===== config.mk =====
export PLATFORM = ihp-sg13g2
export DESIGN_NAME = csla_pipe_flat
export DESIGN_NICKNAME = d
export VERILOG_FILES = /design/src/rtl/csla_pkg.sv /design/src/rtl/csla_pipe_if.sv /design/src/rtl/csla_block.sv /design/src/rtl/csla_pipe.sv /design/src/flat_wrapper.sv
export SDC_FILE = /design/constraint.sdc
export NUM_CORES = 1
export LEC_CHECK = 0
export BUFFER_PORTS_ARGS = -buffer_cell sg13g2_buf_2
export CAP_MARGIN = 20
export CORE_MARGIN = 20
export CORE_UTILIZATION = 30
export DETAILED_ROUTE_END_ITERATION = 10
export PLACE_DENSITY = 0.5
export SYNTH_ARGS = -nofsm -noshare
export SYNTH_HDL_FRONTEND = slang
export SYNTH_SLANG_ARGS = --single-unit

===== constraint.sdc =====
create_clock -name clk -period 1 [get_ports clk]
set_input_delay 0.1 -clock clk [delete_from_list [all_inputs] [get_ports clk]]
set_output_delay 0.1 -clock clk [all_outputs]
set_load 0.05 [all_outputs]

===== src/rtl/csla_pkg.sv =====
// Shared constants and helpers for the pipelined carry-select adder.
package csla_pkg;

    localparam int DEF_WIDTH = 16;
    localparam int DEF_BLK   = 4;

    // Number of carry-select stages; guards against a zero block width so the
    // elaboration check in the top can report the bad configuration itself.
    function automatic int calc_nstg(input int width, input int blk);
        return (blk < 1) ? 1 : width / blk;
    endfunction

endpackage


===== src/rtl/csla_pipe_if.sv =====
// Streaming operand/result bus of csla_pipe: valid/ready on both sides.
interface csla_pipe_if
    import csla_pkg::*;
#(
    parameter int WIDTH = DEF_WIDTH
) ();

    logic             in_valid;
    logic             in_ready;
    logic [WIDTH-1:0] a;
    logic [WIDTH-1:0] b;
    logic             cin;
    logic             sub;
    logic             out_valid;
    logic             out_ready;
    logic [WIDTH-1:0] sum;
    logic             cout;
    logic             ovf;

    modport master (
        output in_valid, a, b, cin, sub, out_ready,
        input  in_ready, out_valid, sum, cout, ovf
    );

    modport slave (
        input  in_valid, a, b, cin, sub, out_ready,
        output in_ready, out_valid, sum, cout, ovf
    );

endinterface


===== src/rtl/csla_block.sv =====
// One carry-select block: two ripple adders (carry-in 0 and 1) and a mux.
module csla_block
    import csla_pkg::*;
#(
    parameter int BLK = DEF_BLK
) (
    input  logic [BLK-1:0] a_blk,
    input  logic [BLK-1:0] b_blk,
    input  logic           sel_c,
    output logic [BLK-1:0] s,
    output logic           c_out,
    output logic           c_msb_in
);

    logic [BLK-1:0] s0;
    logic [BLK-1:0] s1;
    logic [BLK:0]   c0;
    logic [BLK:0]   c1;

    // Both ripple chains evaluated up front so the late carry only drives a mux.
    always_comb begin
        s0    = '0;
        s1    = '0;
        c0    = '0;
        c1    = '0;
        c1[0] = 1'b1;
        for (int i = 0; i < BLK; i++) begin
            s0[i]   = a_blk[i] ^ b_blk[i] ^ c0[i];
            c0[i+1] = (a_blk[i] & b_blk[i]) | (c0[i] & (a_blk[i] ^ b_blk[i]));
            s1[i]   = a_blk[i] ^ b_blk[i] ^ c1[i];
            c1[i+1] = (a_blk[i] & b_blk[i]) | (c1[i] & (a_blk[i] ^ b_blk[i]));
        end
    end

    assign s        = sel_c ? s1 : s0;
    assign c_out    = sel_c ? c1[BLK] : c0[BLK];
    // Carry into the block MSB; at the top block this feeds overflow detection.
    assign c_msb_in = sel_c ? c1[BLK-1] : c0[BLK-1];

endmodule


===== src/rtl/csla_pipe.sv =====
// Pipelined carry-select adder/subtractor, one pipeline stage per BLK-bit block.
// Rank 0 holds the captured beat (effective B and carry); rank k+1 holds the
// result slices 0..k and the carry out of block k. All ranks advance together
// on adv, so bubbles travel with the stream and order is preserved.
module csla_pipe
    import csla_pkg::*;
#(
    parameter int WIDTH = DEF_WIDTH,
    parameter int BLK   = DEF_BLK
) (
    input logic        clk,
    input logic        rst_n,
    csla_pipe_if.slave bus
);

    localparam int NSTG = calc_nstg(WIDTH, BLK);

    if (BLK < 1 || WIDTH < BLK || (WIDTH % BLK) != 0) begin : g_bad_cfg
        $error("csla_pipe: WIDTH (%0d) must be a positive multiple of BLK (%0d)", WIDTH, BLK);
    end

    logic             vld_q [0:NSTG];
    logic [WIDTH-1:0] a_q   [0:NSTG];
    logic [WIDTH-1:0] b_q   [0:NSTG];
    logic             cy_q  [0:NSTG];
    logic [WIDTH-1:0] res_q [1:NSTG];
    logic             ovf_q;

    logic [BLK-1:0]   blk_s [NSTG];
    logic             blk_c [NSTG];
    logic             blk_m [NSTG];

    logic             adv;

    // A single enable for the whole pipe: move whenever the output slot frees up.
    assign adv           = !bus.out_valid || bus.out_ready;
    assign bus.in_ready  = adv;

    assign bus.out_valid = vld_q[NSTG];
    assign bus.sum       = res_q[NSTG];
    assign bus.cout      = cy_q[NSTG];
    assign bus.ovf       = ovf_q;

    // Capture rank: subtraction is folded in as A + ~B + 1 so every stage only adds.
    always_ff @(posedge clk or negedge rst_n) begin
        if (!rst_n) begin
            vld_q[0] <= 1'b0;
            a_q[0]   <= '0;
            b_q[0]   <= '0;
            cy_q[0]  <= 1'b0;
        end else if (adv) begin
            vld_q[0] <= bus.in_valid;
            a_q[0]   <= bus.a;
            b_q[0]   <= bus.sub ? ~bus.b : bus.b;
            cy_q[0]  <= bus.sub | bus.cin;
        end
    end

    for (genvar k = 0; k < NSTG; k++) begin : g_stg
        logic [WIDTH-1:0] res_prev;
        logic [WIDTH-1:0] res_nxt;

        if (k == 0) begin : g_first
            assign res_prev = '0;
        end else begin : g_next
            assign res_prev = res_q[k];
        end

        csla_block #(
            .BLK (BLK)
        ) u_blk (
            .a_blk    (a_q[k][k*BLK +: BLK]),
            .b_blk    (b_q[k][k*BLK +: BLK]),
            .sel_c    (cy_q[k]),
            .s        (blk_s[k]),
            .c_out    (blk_c[k]),
            .c_msb_in (blk_m[k])
        );

        // Lower slices pass through untouched; only block k's slice is filled in.
        always_comb begin
            res_nxt                = res_prev;
            res_nxt[k*BLK +: BLK]  = blk_s[k];
        end

        // Advance rank k+1 from rank k; empty ranks shift as well.
        always_ff @(posedge clk or negedge rst_n) begin
            if (!rst_n) begin
                vld_q[k+1] <= 1'b0;
                a_q[k+1]   <= '0;
                b_q[k+1]   <= '0;
                cy_q[k+1]  <= 1'b0;
                res_q[k+1] <= '0;
            end else if (adv) begin
                vld_q[k+1] <= vld_q[k];
                a_q[k+1]   <= a_q[k];
                b_q[k+1]   <= b_q[k];
                cy_q[k+1]  <= blk_c[k];
                res_q[k+1] <= res_nxt;
            end
        end
    end

    // Overflow registered alongside the last stage: carry into MSB xor carry out.
    always_ff @(posedge clk or negedge rst_n) begin
        if (!rst_n) begin
            ovf_q <= 1'b0;
        end else if (adv) begin
            ovf_q <= blk_m[NSTG-1] ^ blk_c[NSTG-1];
        end
    end

endmodule


===== src/flat_wrapper.sv =====
// flat-port wrapper written by rule: the top's interface ports become plain ports
module csla_pipe_flat import csla_pkg::*;
#(
    parameter int WIDTH = DEF_WIDTH,
    parameter int BLK   = DEF_BLK
)
  (clk, rst_n, bus_in_valid, bus_a, bus_b, bus_cin, bus_sub, bus_out_ready, bus_in_ready, bus_out_valid, bus_sum, bus_cout, bus_ovf);
  csla_pipe_if #(.WIDTH(WIDTH)) bus_i ();
  input logic clk;
  input logic rst_n;
  input wire logic [$bits(bus_i.in_valid)-1:0] bus_in_valid;
  input wire logic [$bits(bus_i.a)-1:0] bus_a;
  input wire logic [$bits(bus_i.b)-1:0] bus_b;
  input wire logic [$bits(bus_i.cin)-1:0] bus_cin;
  input wire logic [$bits(bus_i.sub)-1:0] bus_sub;
  input wire logic [$bits(bus_i.out_ready)-1:0] bus_out_ready;
  output wire logic [$bits(bus_i.in_ready)-1:0] bus_in_ready;
  output wire logic [$bits(bus_i.out_valid)-1:0] bus_out_valid;
  output wire logic [$bits(bus_i.sum)-1:0] bus_sum;
  output wire logic [$bits(bus_i.cout)-1:0] bus_cout;
  output wire logic [$bits(bus_i.ovf)-1:0] bus_ovf;
  assign bus_i.in_valid = bus_in_valid;
  assign bus_i.a = bus_a;
  assign bus_i.b = bus_b;
  assign bus_i.cin = bus_cin;
  assign bus_i.sub = bus_sub;
  assign bus_i.out_ready = bus_out_ready;
  assign bus_in_ready = bus_i.in_ready;
  assign bus_out_valid = bus_i.out_valid;
  assign bus_sum = bus_i.sum;
  assign bus_cout = bus_i.cout;
  assign bus_ovf = bus_i.ovf;
  csla_pipe #(.WIDTH(WIDTH), .BLK(BLK)) u_core (.clk(clk), .rst_n(rst_n), .bus(bus_i));
endmodule

Word level (Yosys, flattened, before mapping). Index checks and enable logic that the tools add are counted.

Bits in registers: 179. Bits in latches: 0. Memory bits (writable): 0. Bits in read-only memories: 0. Input port bits: 38. Logic and storage cells: 150. Memories kept: 0.

Add/sub/neg operators: 0. $mul: 0. Divide/modulo/power cells: 0. Order comparisons: 0. Equality and inequality tests: 0. Shift-type cells: 0. Mux-type cells: 10. Bitwise logic cells: 115. Reductions and logical operators: 2.

Operator list (number): $xor A1 B1 Y1 (41); $and A1 B1 Y1 (40); $or A1 B1 Y1 (29); $mux W16 (1); $mux W4 (4); $not A16 Y16 (1); $mux W1 (5); $not A1 Y1 (4); $logic_not A1 Y1 (1); $logic_or A1 B1 Y1 (1).

Logic depth before layout (Yosys ltp). Gate-level depths: netlist of the first run.

Depth after elaboration: 10. Gate-level depth with buffers: 7. Gate-level depth less buffers: 6.

Hierarchy. From an unflattened synthesis of the first run, not the netlist that was laid out.

Cells, all modules: 422. Area, all modules: 10909.7 µm².

By module, submodules not included: csla_pipe (times used 1, cells each 298, area each 9589.1 µm²); csla_block (times used 4, cells each 31, area each 330.1 µm²).

Worst setup path after synthesis of the first run. OpenSTA, ideal clock, no wires.

Kind: register -> register. From: register u_core.vld_q (netlist bit u_core.bus.out_valid). To: register u_core.b_q[28] in the netlist's numbering. Setup time: 123 ps. Data arrival time: 948 ps. Data required time: 877 ps. Setup slack: -71 ps. Stages on the path, launching flop included: 7. Path buffers: 3. Cell sequence: dfrbpq_1 > nor2b_1 > buf_2 > inv_2 > buf_4 > buf_4 > mux2_2.

Longest elaborated chain between the ends: 2.

Ends and longest elaborated chain: start, declared (RTL line csla_pipe.sv:22) `logic vld_q [0:NSTG];`; start signal, assigned by index (RTL line csla_pipe.sv:95) `vld_q[k+1] <= vld_q[k];`; $logic_not A1 Y1 (RTL line csla_pipe.sv:36) `assign adv = !bus.out_valid || bus.out_ready;`; $logic_or A1 B1 Y1 (RTL line csla_pipe.sv:36); end signal, assigned by index (RTL line csla_pipe.sv:97) `b_q[k+1] <= b_q[k];`; end, declared (RTL line csla_pipe.sv:24) `logic [WIDTH-1:0] b_q [0:NSTG];`.

No other way between the ends. A chain may end at the register's enable or synchronous reset.

Worst setup path in the final report of the first run.
From: register u_core.vld_q (netlist bit u_core.bus.out_valid). To: register u_core.res_q (netlist bit u_core.g_stg[3].res_prev[11]).

Longest elaborated chain between the ends: 2.

Ends and longest elaborated chain: $logic_not A1 Y1 (RTL line csla_pipe.sv:36); $logic_or A1 B1 Y1 (RTL line csla_pipe.sv:36); end signal, assigned by index (RTL line csla_pipe.sv:99) `res_q[k+1] <= res_nxt;`; end, declared (RTL line csla_pipe.sv:26) `logic [WIDTH-1:0] res_q [1:NSTG];`.

No other way between the ends.

==> results of run 1 <==
[tightest hold or removal path, delay by kind of cell]
family          cells  cell delay [ps]
buf+inv             3              240
compound gates      1               40
simple gates        2               80
[kinds of logic (layout without fill, tap and decap cells)]
family / after synthesis / after routing / synth area share
xor gates and xnor gates: 45 / 45 / 0.0621
AOI/OAI and AO/OA: 62 / 62 / 0.0560
muxes: 91 / 91 / 0.157
buffers and inverters: 35 / 245 / 0.0362
DFF: 131 / 131 / 0.610
and+or+nand+nor: 100 / 100 / 0.0790
[stage by stage]
stage,setup WS (ps),cell area [µm²]
after CTS,-73.0,14000
after detailed placement,-55.5,11600
after global routing,-120,14100
final,-60.4,14100
after floorplan,2.61,10500
after global placement,1.97,11600
[cell usage in the layout, fill, tap and decap left out, drive strengths merged, types with 3 or more instances in the layout]
master       synthesis  layout
inv                  6       9
nor2                22      22
nand4                7       7
mux2                91      91
a21oi               16      16
o21ai               40      40
nor3                 6       6
buf                 29     200
nand2b               3       3
xnor2               32      32
nand3                6       6
dfrbpq             131     131
nand2               45      45
dlygate4sd3          0      36
xor2                13      13
[cells in the mapped netlist (5+ instances only)]
cell type / count / share of area
buf_2: 13 / 0.011
xnor2_1: 32 / 0.044
nand2_1: 45 / 0.031
a21oi_1: 15 / 0.013
nor3_1: 6 / 0.0052
nor2_1: 21 / 0.014
xor2_1: 13 / 0.018
o21ai_1: 40 / 0.034
inv_1: 5 / 0.0026
mux2_1: 90 / 0.16
dfrbpq_1: 131 / 0.61
nand3_1: 6 / 0.0052
buf_4: 11 / 0.015
nand4_1: 7 / 0.0072
[final cells by class]
| type | count | area [µm²] |
|---|---|---|
| clock buffers | 50 | 1510 |
| clock inverters | 3 | 16.3 |
| fillers | 1994 | 19800 |
| inverters | 6 | 36.3 |
| multi-input cells | 298 | 3770 |
| flip-flops and latches | 131 | 6430 |
| repair buffers | 186 | 2310 |
[path summary, 6_finish.rpt]
path                       cells past startpoint                                       end                              from
max                                            7  u_core.g_stg[3].res_prev[11]$_DFFE_PN0P_  u_core.bus.out_valid$_DFFE_PN0P_
min                                            6  u_core.g_stg[3].res_prev[10]$_DFFE_PN0P_                     bus_out_ready
max reg2reg                                    7  u_core.g_stg[3].res_prev[11]$_DFFE_PN0P_  u_core.bus.out_valid$_DFFE_PN0P_
min reg2reg                                    2            u_core.bus.sum[12]$_DFFE_PN0P_    u_core.bus.sum[12]$_DFFE_PN0P_
max in group asynchronous                      4                u_core.b_q[58]$_DFFE_PN0P_                             rst_n
min in group asynchronous                      2                u_core.a_q[47]$_DFFE_PN0P_                             rst_n
[registers in the layout, summed over array words and instances, names as in the netlist]
signal / cells
u_core.b_q: 40
u_core.a_q: 40
u_core.bus.ovf: 1
u_core.g_stg.res_prev: 24
u_core.bus.cout: 1
u_core.bus.out_valid: 1
u_core.cy_q: 4
u_core.bus.sum: 16
u_core.vld_q: 4
[power by group through the flow]
stage | combinational, mW | sequential (mW) | clock, mW
2_1_floorplan | 3.73 | 11.6 | 0
3_3_place_gp | 5.56 | 11.3 | 0
3_5_place_dp | 5.64 | 11.3 | 0
4_1_cts | 6.01 | 11.3 | 6.71
5_1_grt | 6.66 | 11.5 | 6.96
6_report | 6.10 | 11.3 | 6.62
[layer usage]
metal	vias up	GRT usage
Metal1	2124	-
Metal2	1707	0.106
Metal3	34	0.0785
Metal4	2	0
Metal5	-	0
[timing repair]
action / CTS / global route
hold buffers: 36 / 0
resized for setup: 25 / 20
setup endpoints to repair: 58 / 72
hold endpoints to repair: 35 / 0
setup buffers: 7 / 4
pin swaps: 3 / 11
==> impl_metrics.tcl, run 1 <==
set metrics [dict create \
    outcome "finished with violations" \
    violations "max-fanout violations, negative setup slack" \
    leakagePower_nw 1360 \
    cpMostUsedCell "and3_1" \
    core_area_um2 33900 \
    crit_arrival_ps 1310 \
    num_rows 48 \
    clockBufferDepth 3 \
    slew_headroom 0.894 \
    setup_viol 3 \
    start_kind "register" \
    switchingPower_mw 5.63 \
    drive_gt1_frac 0.260 \
    routed_wirelength_mm 17.1 \
    finish.utilization 0.415 \
    viasPerCell 5.74 \
    dpl.hpwl_mm 12.5 \
    ys.flop_type "dfrbpq_1" \
    dp.cells 574 \
    fin_tns_setup_ps -115 \
    critical_path.cell_chain "nor2b_2 > inv_2 > buf_1 > buf_8 > and3_1 > a221oi_1 > and3_1" \
    drv_fanout 1 \
    synth.distinct_cells 31 \
    avgSynthCellArea_um2 22.7 \
    wl_metal2_mm 8.74 \
    seqPwrFrac 0.470 \
    p_int_mw 18.4 \
    syn-cell-area_um2 10500 \
    hold_viol 0 \
    rrSetupSlack_ps -60 \
    worstSkewPairLatency_ps 370 \
    syn_to_final_growth_pct 33.7 \
    ys_seq_elements 131 \
    power_mw 24.0 \
    die_h_um 227 \
    n_antenna_cell 0 \
    tightestPinTransition_ps 265 \
    fin_crit_ps 1060 \
    post-route-drc-count 0 \
    clockPowerShare 0.276 \
    grt_pass1_wl_mm 27.0 \
    path_buf_inv 3 \
    die_area_um2 51700 \
    finalClockSkew_ps 5.35 \
    overflow 0 \
    criticalPathCategory "register to register" \
    yosysWarnings 1 \
    routed-wl-metal4_um 153 \
    holdWs_ps 133 \
    seq_area_frac_synth 0.610 \
    drtIter0Drc 117 \
    combPwrFrac 0.254 \
    slowest_delay_ps 180 \
    min_path_type "input pin to register" \
    crit_family "simple AND/OR/NAND/NOR gates" \
    maxSlewViolCount 0 \
    io_buffers 57 \
    final_nets 710 \
    firstDrtPassIters 5 \
    critPathSlowestCell "dfrbpq_2" \
    end_kind "register" \
    post_drt_wl_per_cell_um 25.3 \
    start_util 0.311 \
    stdcell_count 674 \
    cp.required_ps 1250 \
    metal3_length_mm 8.16 \
    ir_drop_mv 13.5 \
    die_x_um 227 \
    global_route.usage.total 0.0454 \
    grt_max_degree 17 \
    cts_root_buffer "buf_8" \
    drtAntennaViolNets 0 \
    rsz0062_at_grt "yes" \
    antenna_found_initial 0 \
    swShare 0.235 \
    synthesis.nets 502 \
    via_count 3867 \
    grt_pass1_vias 4320 \
    fmax_mhz 943 \
    finalWorstSetupSlack_ps -60.4 \
    cts.sinks 131 \
    fin_crit_sh 1.06 \
    worstPathMaxFanout 6 \
    num_io_pins 58 \
    place_congestion 0.492 \
    max_cap_viol_count 0 \
    clkTransAtPathRegs_ps 20 \
    power_density_nw_per_um2 1710 \
    nWellTaps 0 \
    cts_tree "built" \
    cts_buffers 49 \
    top_layer_used "Metal5" \
    syn_inst 464 \
    h-tree-depth 5 \
]
No activity file was read; power rests on OpenSTA's default activity.
==> inputs of run 2 (changes only) <==
--- a/config.mk
+++ b/config.mk
@@ -8,4 +8,5 @@
 export BUFFER_PORTS_ARGS = -buffer_cell sg13g2_buf_2
 export CAP_MARGIN = 20
+export CORE_ASPECT_RATIO = 0.6
 export CORE_MARGIN = 20
 export CORE_UTILIZATION = 30
==> constraint.sdc (replaced) <==
create_clock -name clk -period 1 [get_ports clk]
set_input_delay 0.2 -clock clk [delete_from_list [all_inputs] [get_ports clk]]
set_output_delay 0.2 -clock clk [all_outputs]
set_load 0.05 [all_outputs]
==> impl_metrics.tcl, run 2 (synthesis gave the netlist of run 1 again) <==
set metrics [dict create \
    cts_root_buffer "buf_8" \
    global_route.usage.total 0.0467 \
    worstPathMaxFanout 2 \
    maxSlewViolCount 0 \
    core_area_um2 33800 \
    fin_crit_ps 1080 \
    critical_path.cell_chain "nor2b_2 > inv_4 > buf_16 > buf_16" \
    end_kind "output pin" \
    worstSkewPairLatency_ps 360 \
    dp.cells 595 \
    finish.utilization 0.402 \
    die_h_um 185 \
    fin_crit_sh 1.08 \
    criticalPathCategory "register to output pin" \
    h-tree-depth 5 \
    start_util 0.312 \
    power_density_nw_per_um2 1760 \
    tightestPinTransition_ps 235 \
    fmax_mhz 926 \
    slowest_delay_ps 180 \
    routed-wl-metal4_um 43 \
    reg2reg_to "u_core.cy_q[2]$_DFFE_PN0P_" \
    firstDrtPassIters 4 \
    drv_fanout 1 \
    ff2ff_path_depth 7 \
    fillers 2019 \
    final_area_um2 13600 \
    die_area_um2 52200 \
    worstHoldStart "bus_a[11]" \
    num_rows 37 \
    ir_drop_mv 21.5 \
    outcome "finished with violations" \
    grt_max_degree 17 \
    power_mw 24.0 \
    setup_viol 20 \
    die_x_um 282 \
    nWellTaps 0 \
    final_common_cell "dfrbpq_1" \
    rrSetupSlack_ps -30 \
    clkTransAtPathRegs_ps 20 \
    leakagePower_nw 1380 \
    num_io_pins 58 \
    register_area_um2 6430 \
    viasPerCell 5.85 \
    post_drt_wl_per_cell_um 27.2 \
    clockBufferDepth 3 \
    critPathSlowestCell "dfrbpq_2" \
    cts_buffers 49 \
    dpl.hpwl_mm 13.3 \
    post-route-drc-count 0 \
    drtIter0Drc 140 \
    drive_gt1_frac 0.250 \
    top_layer_used "Metal4" \
    start_kind "register" \
    grt_pass1_vias 4336 \
    grt_pass1_wl_mm 28.3 \
    drtAntennaViolNets 0 \
    timing.rr.start "u_core.bus.out_valid$_DFFE_PN0P_" \
    metal3_length_mm 9.16 \
    hold_viol 0 \
    finalClockSkew_ps 7.09 \
    finalWorstSetupSlack_ps -80.1 \
    final_nets 692 \
    crit_family "buffers and inverters" \
    path_buf_inv 3 \
    max_cap_viol_count 0 \
    n_antenna_cell 0 \
    slew_headroom 0.906 \
    place_congestion 0.501 \
    violations "max-fanout violations, negative setup slack" \
    routed_wirelength_mm 17.9 \
    antenna_found_initial 0 \
    overflow 0 \
    multiInputGateArea_um2 3760 \
    crit_arrival_ps 880 \
    via_count 3838 \
    min_path_type "input pin to register" \
    cp.required_ps 800 \
    io_buffers 57 \
    stdcell_count 656 \
    wl_metal2_mm 8.65 \
    cpMostUsedCell "buf_16" \
    cts_tree "built" \
    final_cell_mix "126 x dfrbpq_1, 90 x mux2_1, 69 x buf_2" \
    cts.sinks 131 \
    dpl_cell_area_um2 11800 \
    syn_to_final_growth_pct 29.1 \
    min_to "u_core.a_q[75]$_DFFE_PN0P_" \
    rsz0062_at_grt "yes" \
    hold_depth 2 \
]
==> run 2: power breakdown <==
group | switching, mW | internal [mW]
logic | 2.82 | 3.23
registers | 0.922 | 10.3
clock network | 1.92 | 4.75
==> run 2: layout make-up <==
cell class                 count  share of cell area
sequential                   131               0.473
multi-input combinational    298               0.277
timing repair buffer         168               0.135
clock buffer                  50               0.111
inverter                       6             0.00280
clock inverter                 3             0.00120
==> run 2: timing repair <==
action / CTS / global route
endpoints found under the setup margin: 93 / 106
resized for setup: 12 / 12
hold buffers: 1 / 2
setup buffers: 3 / 3
pin swaps: 3 / 7
hold endpoints to repair: 1 / 2
==> run 2: worst max-delay path by stage <==
| stage | startpoint | endpoint | slack (ps) | depth (start not counted) |
|---|---|---|---|---|
| 4_1_cts | u_core.bus.out_valid$_DFFE_PN0P_ | bus_in_ready | -130 | 4 |
| 3_3_place_gp | bus_out_ready | u_core.g_stg[1].res_prev[3]$_DFFE_PN0P_ | -50 | 8 |
| 2_1_floorplan | u_core.bus.out_valid$_DFFE_PN0P_ | u_core.bus.cout$_DFFE_PN0P_ | 3 | 6 |
| 6_report | u_core.bus.out_valid$_DFFE_PN0P_ | bus_in_ready | -80 | 4 |
| 5_1_grt | u_core.bus.out_valid$_DFFE_PN0P_ | bus_in_ready | -160 | 4 |
| 3_5_place_dp | bus_out_ready | u_core.cy_q[2]$_DFFE_PN0P_ | -140 | 7 |
==> run 2: metal layers <==
metal | track usage | up-vias
Metal5 | 0 | -
Metal4 | 0 | 0
Metal3 | 0.0885 | 13
Metal2 | 0.0992 | 1731
Metal1 | - | 2094
==> run 2: per-stage QoR <==
step                      setup WS [ps]  TNS (ps)  hold WS (ps)
after floorplan                    2.61         0           262
after global placement            -49.8     -2390           272
after detailed placement           -144     -8000           278
after CTS                          -131     -1650          1.24
after global routing               -158     -5410         0.866
final                             -80.1      -234          30.2
==> inputs of run 3 (changes only) <==
- BUFFER_PORTS_ARGS: -buffer_cell sg13g2_buf_2 -> not set
- DONT_BUFFER_PORTS: not set -> 1
- PLACE_DENSITY: 0.5 -> 0.48
==> impl_metrics.tcl, run 3 (synthesis gave the netlist of run 1 again) <==
set metrics [dict create \
    num_rows 37 \
    power_density_nw_per_um2 1780 \
    power_mw 23.7 \
    clockBufferDepth 3 \
    overflow 0 \
    io_buffers 0 \
    clkTransAtPathRegs_ps 20 \
    global_route.usage.total 0.0448 \
    place_congestion 0.502 \
    final_area_um2 13300 \
    fmax_mhz 932 \
    start_util 0.312 \
    finish.utilization 0.395 \
    cpMostUsedCell "buf_16" \
    cts.sinks 131 \
    fin_crit_sh 1.07 \
    fin_crit_ps 1070 \
    core_area_um2 33800 \
    firstDrtPassIters 4 \
    drtAntennaViolNets 0 \
    tightestPinTransition_ps 262 \
    grt_pass1_vias 4103 \
    worstSkewPairLatency_ps 360 \
    grt_pass1_wl_mm 27.2 \
    critPathSlowestCell "dfrbpq_2" \
    critical_path.cell_chain "nor2b_2 > inv_4 > buf_16 > buf_16" \
    leakagePower_nw 1400 \
    dpl.hpwl_mm 11.4 \
    crit_arrival_ps 870 \
    hold_viol 81 \
    num_io_pins 58 \
    wl_metal2_mm 8.30 \
    fillers 1982 \
    worstPathMaxFanout 2 \
    cts_tree "built" \
    cp.required_ps 800 \
    register_area_um2 6430 \
    syn_to_final_growth_pct 26.7 \
    n_antenna_cell 0 \
    maxSlewViolCount 0 \
    finalClockSkew_ps 9.73 \
    viasPerCell 6.01 \
    start_kind "register" \
    min_path_type "input pin to asynchronous set/reset pin" \
    rsz0062_at_grt "yes" \
    die_area_um2 52200 \
    drive_gt1_frac 0.176 \
    outcome "finished with violations" \
    criticalPathCategory "register to output pin" \
    end_kind "output pin" \
    multiInputGateArea_um2 3760 \
    slowest_delay_ps 180 \
    max_cap_viol_count 0 \
    ir_drop_mv 43.6 \
    finalWorstSetupSlack_ps -72.7 \
    h-tree-depth 5 \
    routed-wl-metal4_um 132 \
    via_count 3617 \
    final_common_cell "dfrbpq_1" \
    dpl_cell_area_um2 11000 \
    nWellTaps 0 \
    slew_headroom 0.895 \
    die_x_um 282 \
    violations "negative hold slack, max-fanout violations, negative setup slack" \
    final_nets 638 \
    holdWs_ps -32.8 \
    drv_fanout 1 \
    post_drt_wl_per_cell_um 28.1 \
    drtIter0Drc 124 \
    routed_wirelength_mm 16.9 \
    final_cell_mix "125 x dfrbpq_1, 90 x mux2_1, 47 x buf_8" \
    cts_buffers 49 \
    die_h_um 185 \
    antenna_found_initial 0 \
    metal3_length_mm 8.51 \
    grt_max_degree 132 \
    setup_viol 29 \
    cts_root_buffer "buf_8" \
    post-route-drc-count 0 \
]
## run 3: final timing paths
check                                                                end  cells after the start                                     from  slack (ps)
worst max-delay path                                        bus_in_ready                      4         u_core.bus.out_valid$_DFFE_PN0P_         -70
worst min register to register   u_core.g_stg[1].res_prev[1]$_DFFE_PN0P_                      2  u_core.g_stg[1].res_prev[1]$_DFFE_PN0P_         280
worst min-delay path                          u_core.b_q[74]$_DFFE_PN0P_                      0                                    rst_n         -30
worst max register to register  u_core.g_stg[3].res_prev[11]$_DFFE_PN0P_                      6         u_core.bus.out_valid$_DFFE_PN0P_         -50
min in group clk                              u_core.b_q[65]$_DFFE_PN0P_                      2                                  bus_sub           0
max in group asynchronous                  u_core.bus.sum[2]$_DFFE_PN0P_                      0                                    rst_n         950
## run 3: report_power, final
part	switching, mW	internal (mW)
Clock	1.90	4.75
Combinational	2.18	3.09
Sequential	1.45	10.3
## run 3: metal layers
layer / global-route usage / part of all wire / vias up
Metal4: 0 / 0.0078 / 0
Metal5: 0 / 0 / -
Metal1: - / - / 1991
Metal3: 0.0815 / 0.50 / 20
Metal2: 0.0997 / 0.49 / 1606
## run 3: timing repair
| action | 4_1_cts | 5_1_grt |
|---|---|---|
| gates resized for setup | 16 | 19 |
| hold buffers | 35 | 0 |
| pin swaps | 4 | 2 |
| endpoints found under the hold margin | 33 | 0 |
| setup buffers | 4 | 4 |
| setup endpoints to repair | 31 | 105 |
## run 3: cell type report
class,count,share of cell area
clock inverter,3,0.00122
multi-input combinational,298,0.282
timing repair buffer,114,0.118
inverter,6,0.00286
clock buffer,50,0.113
sequential,131,0.482
## run 3: worst max-delay path: cells and delay by family, from the launching register on
family / cells / cell delay [ps]
buf+inv: 3 / 200
flops: 1 / 180
simple gates: 1 / 130
## run 3: stage by stage
stage          hold slack [ps]  setup slack, ps  instances  TNS (ps)
2_1_floorplan              262             2.61        464         0
3_3_place_gp               272            -34.2        506      -180
3_5_place_dp               274            -78.1        506      -401
4_1_cts                   1.26             -102        598     -1540
5_1_grt                   1.54             -154        602     -6040
6_report                 -32.8            -72.7        602      -589
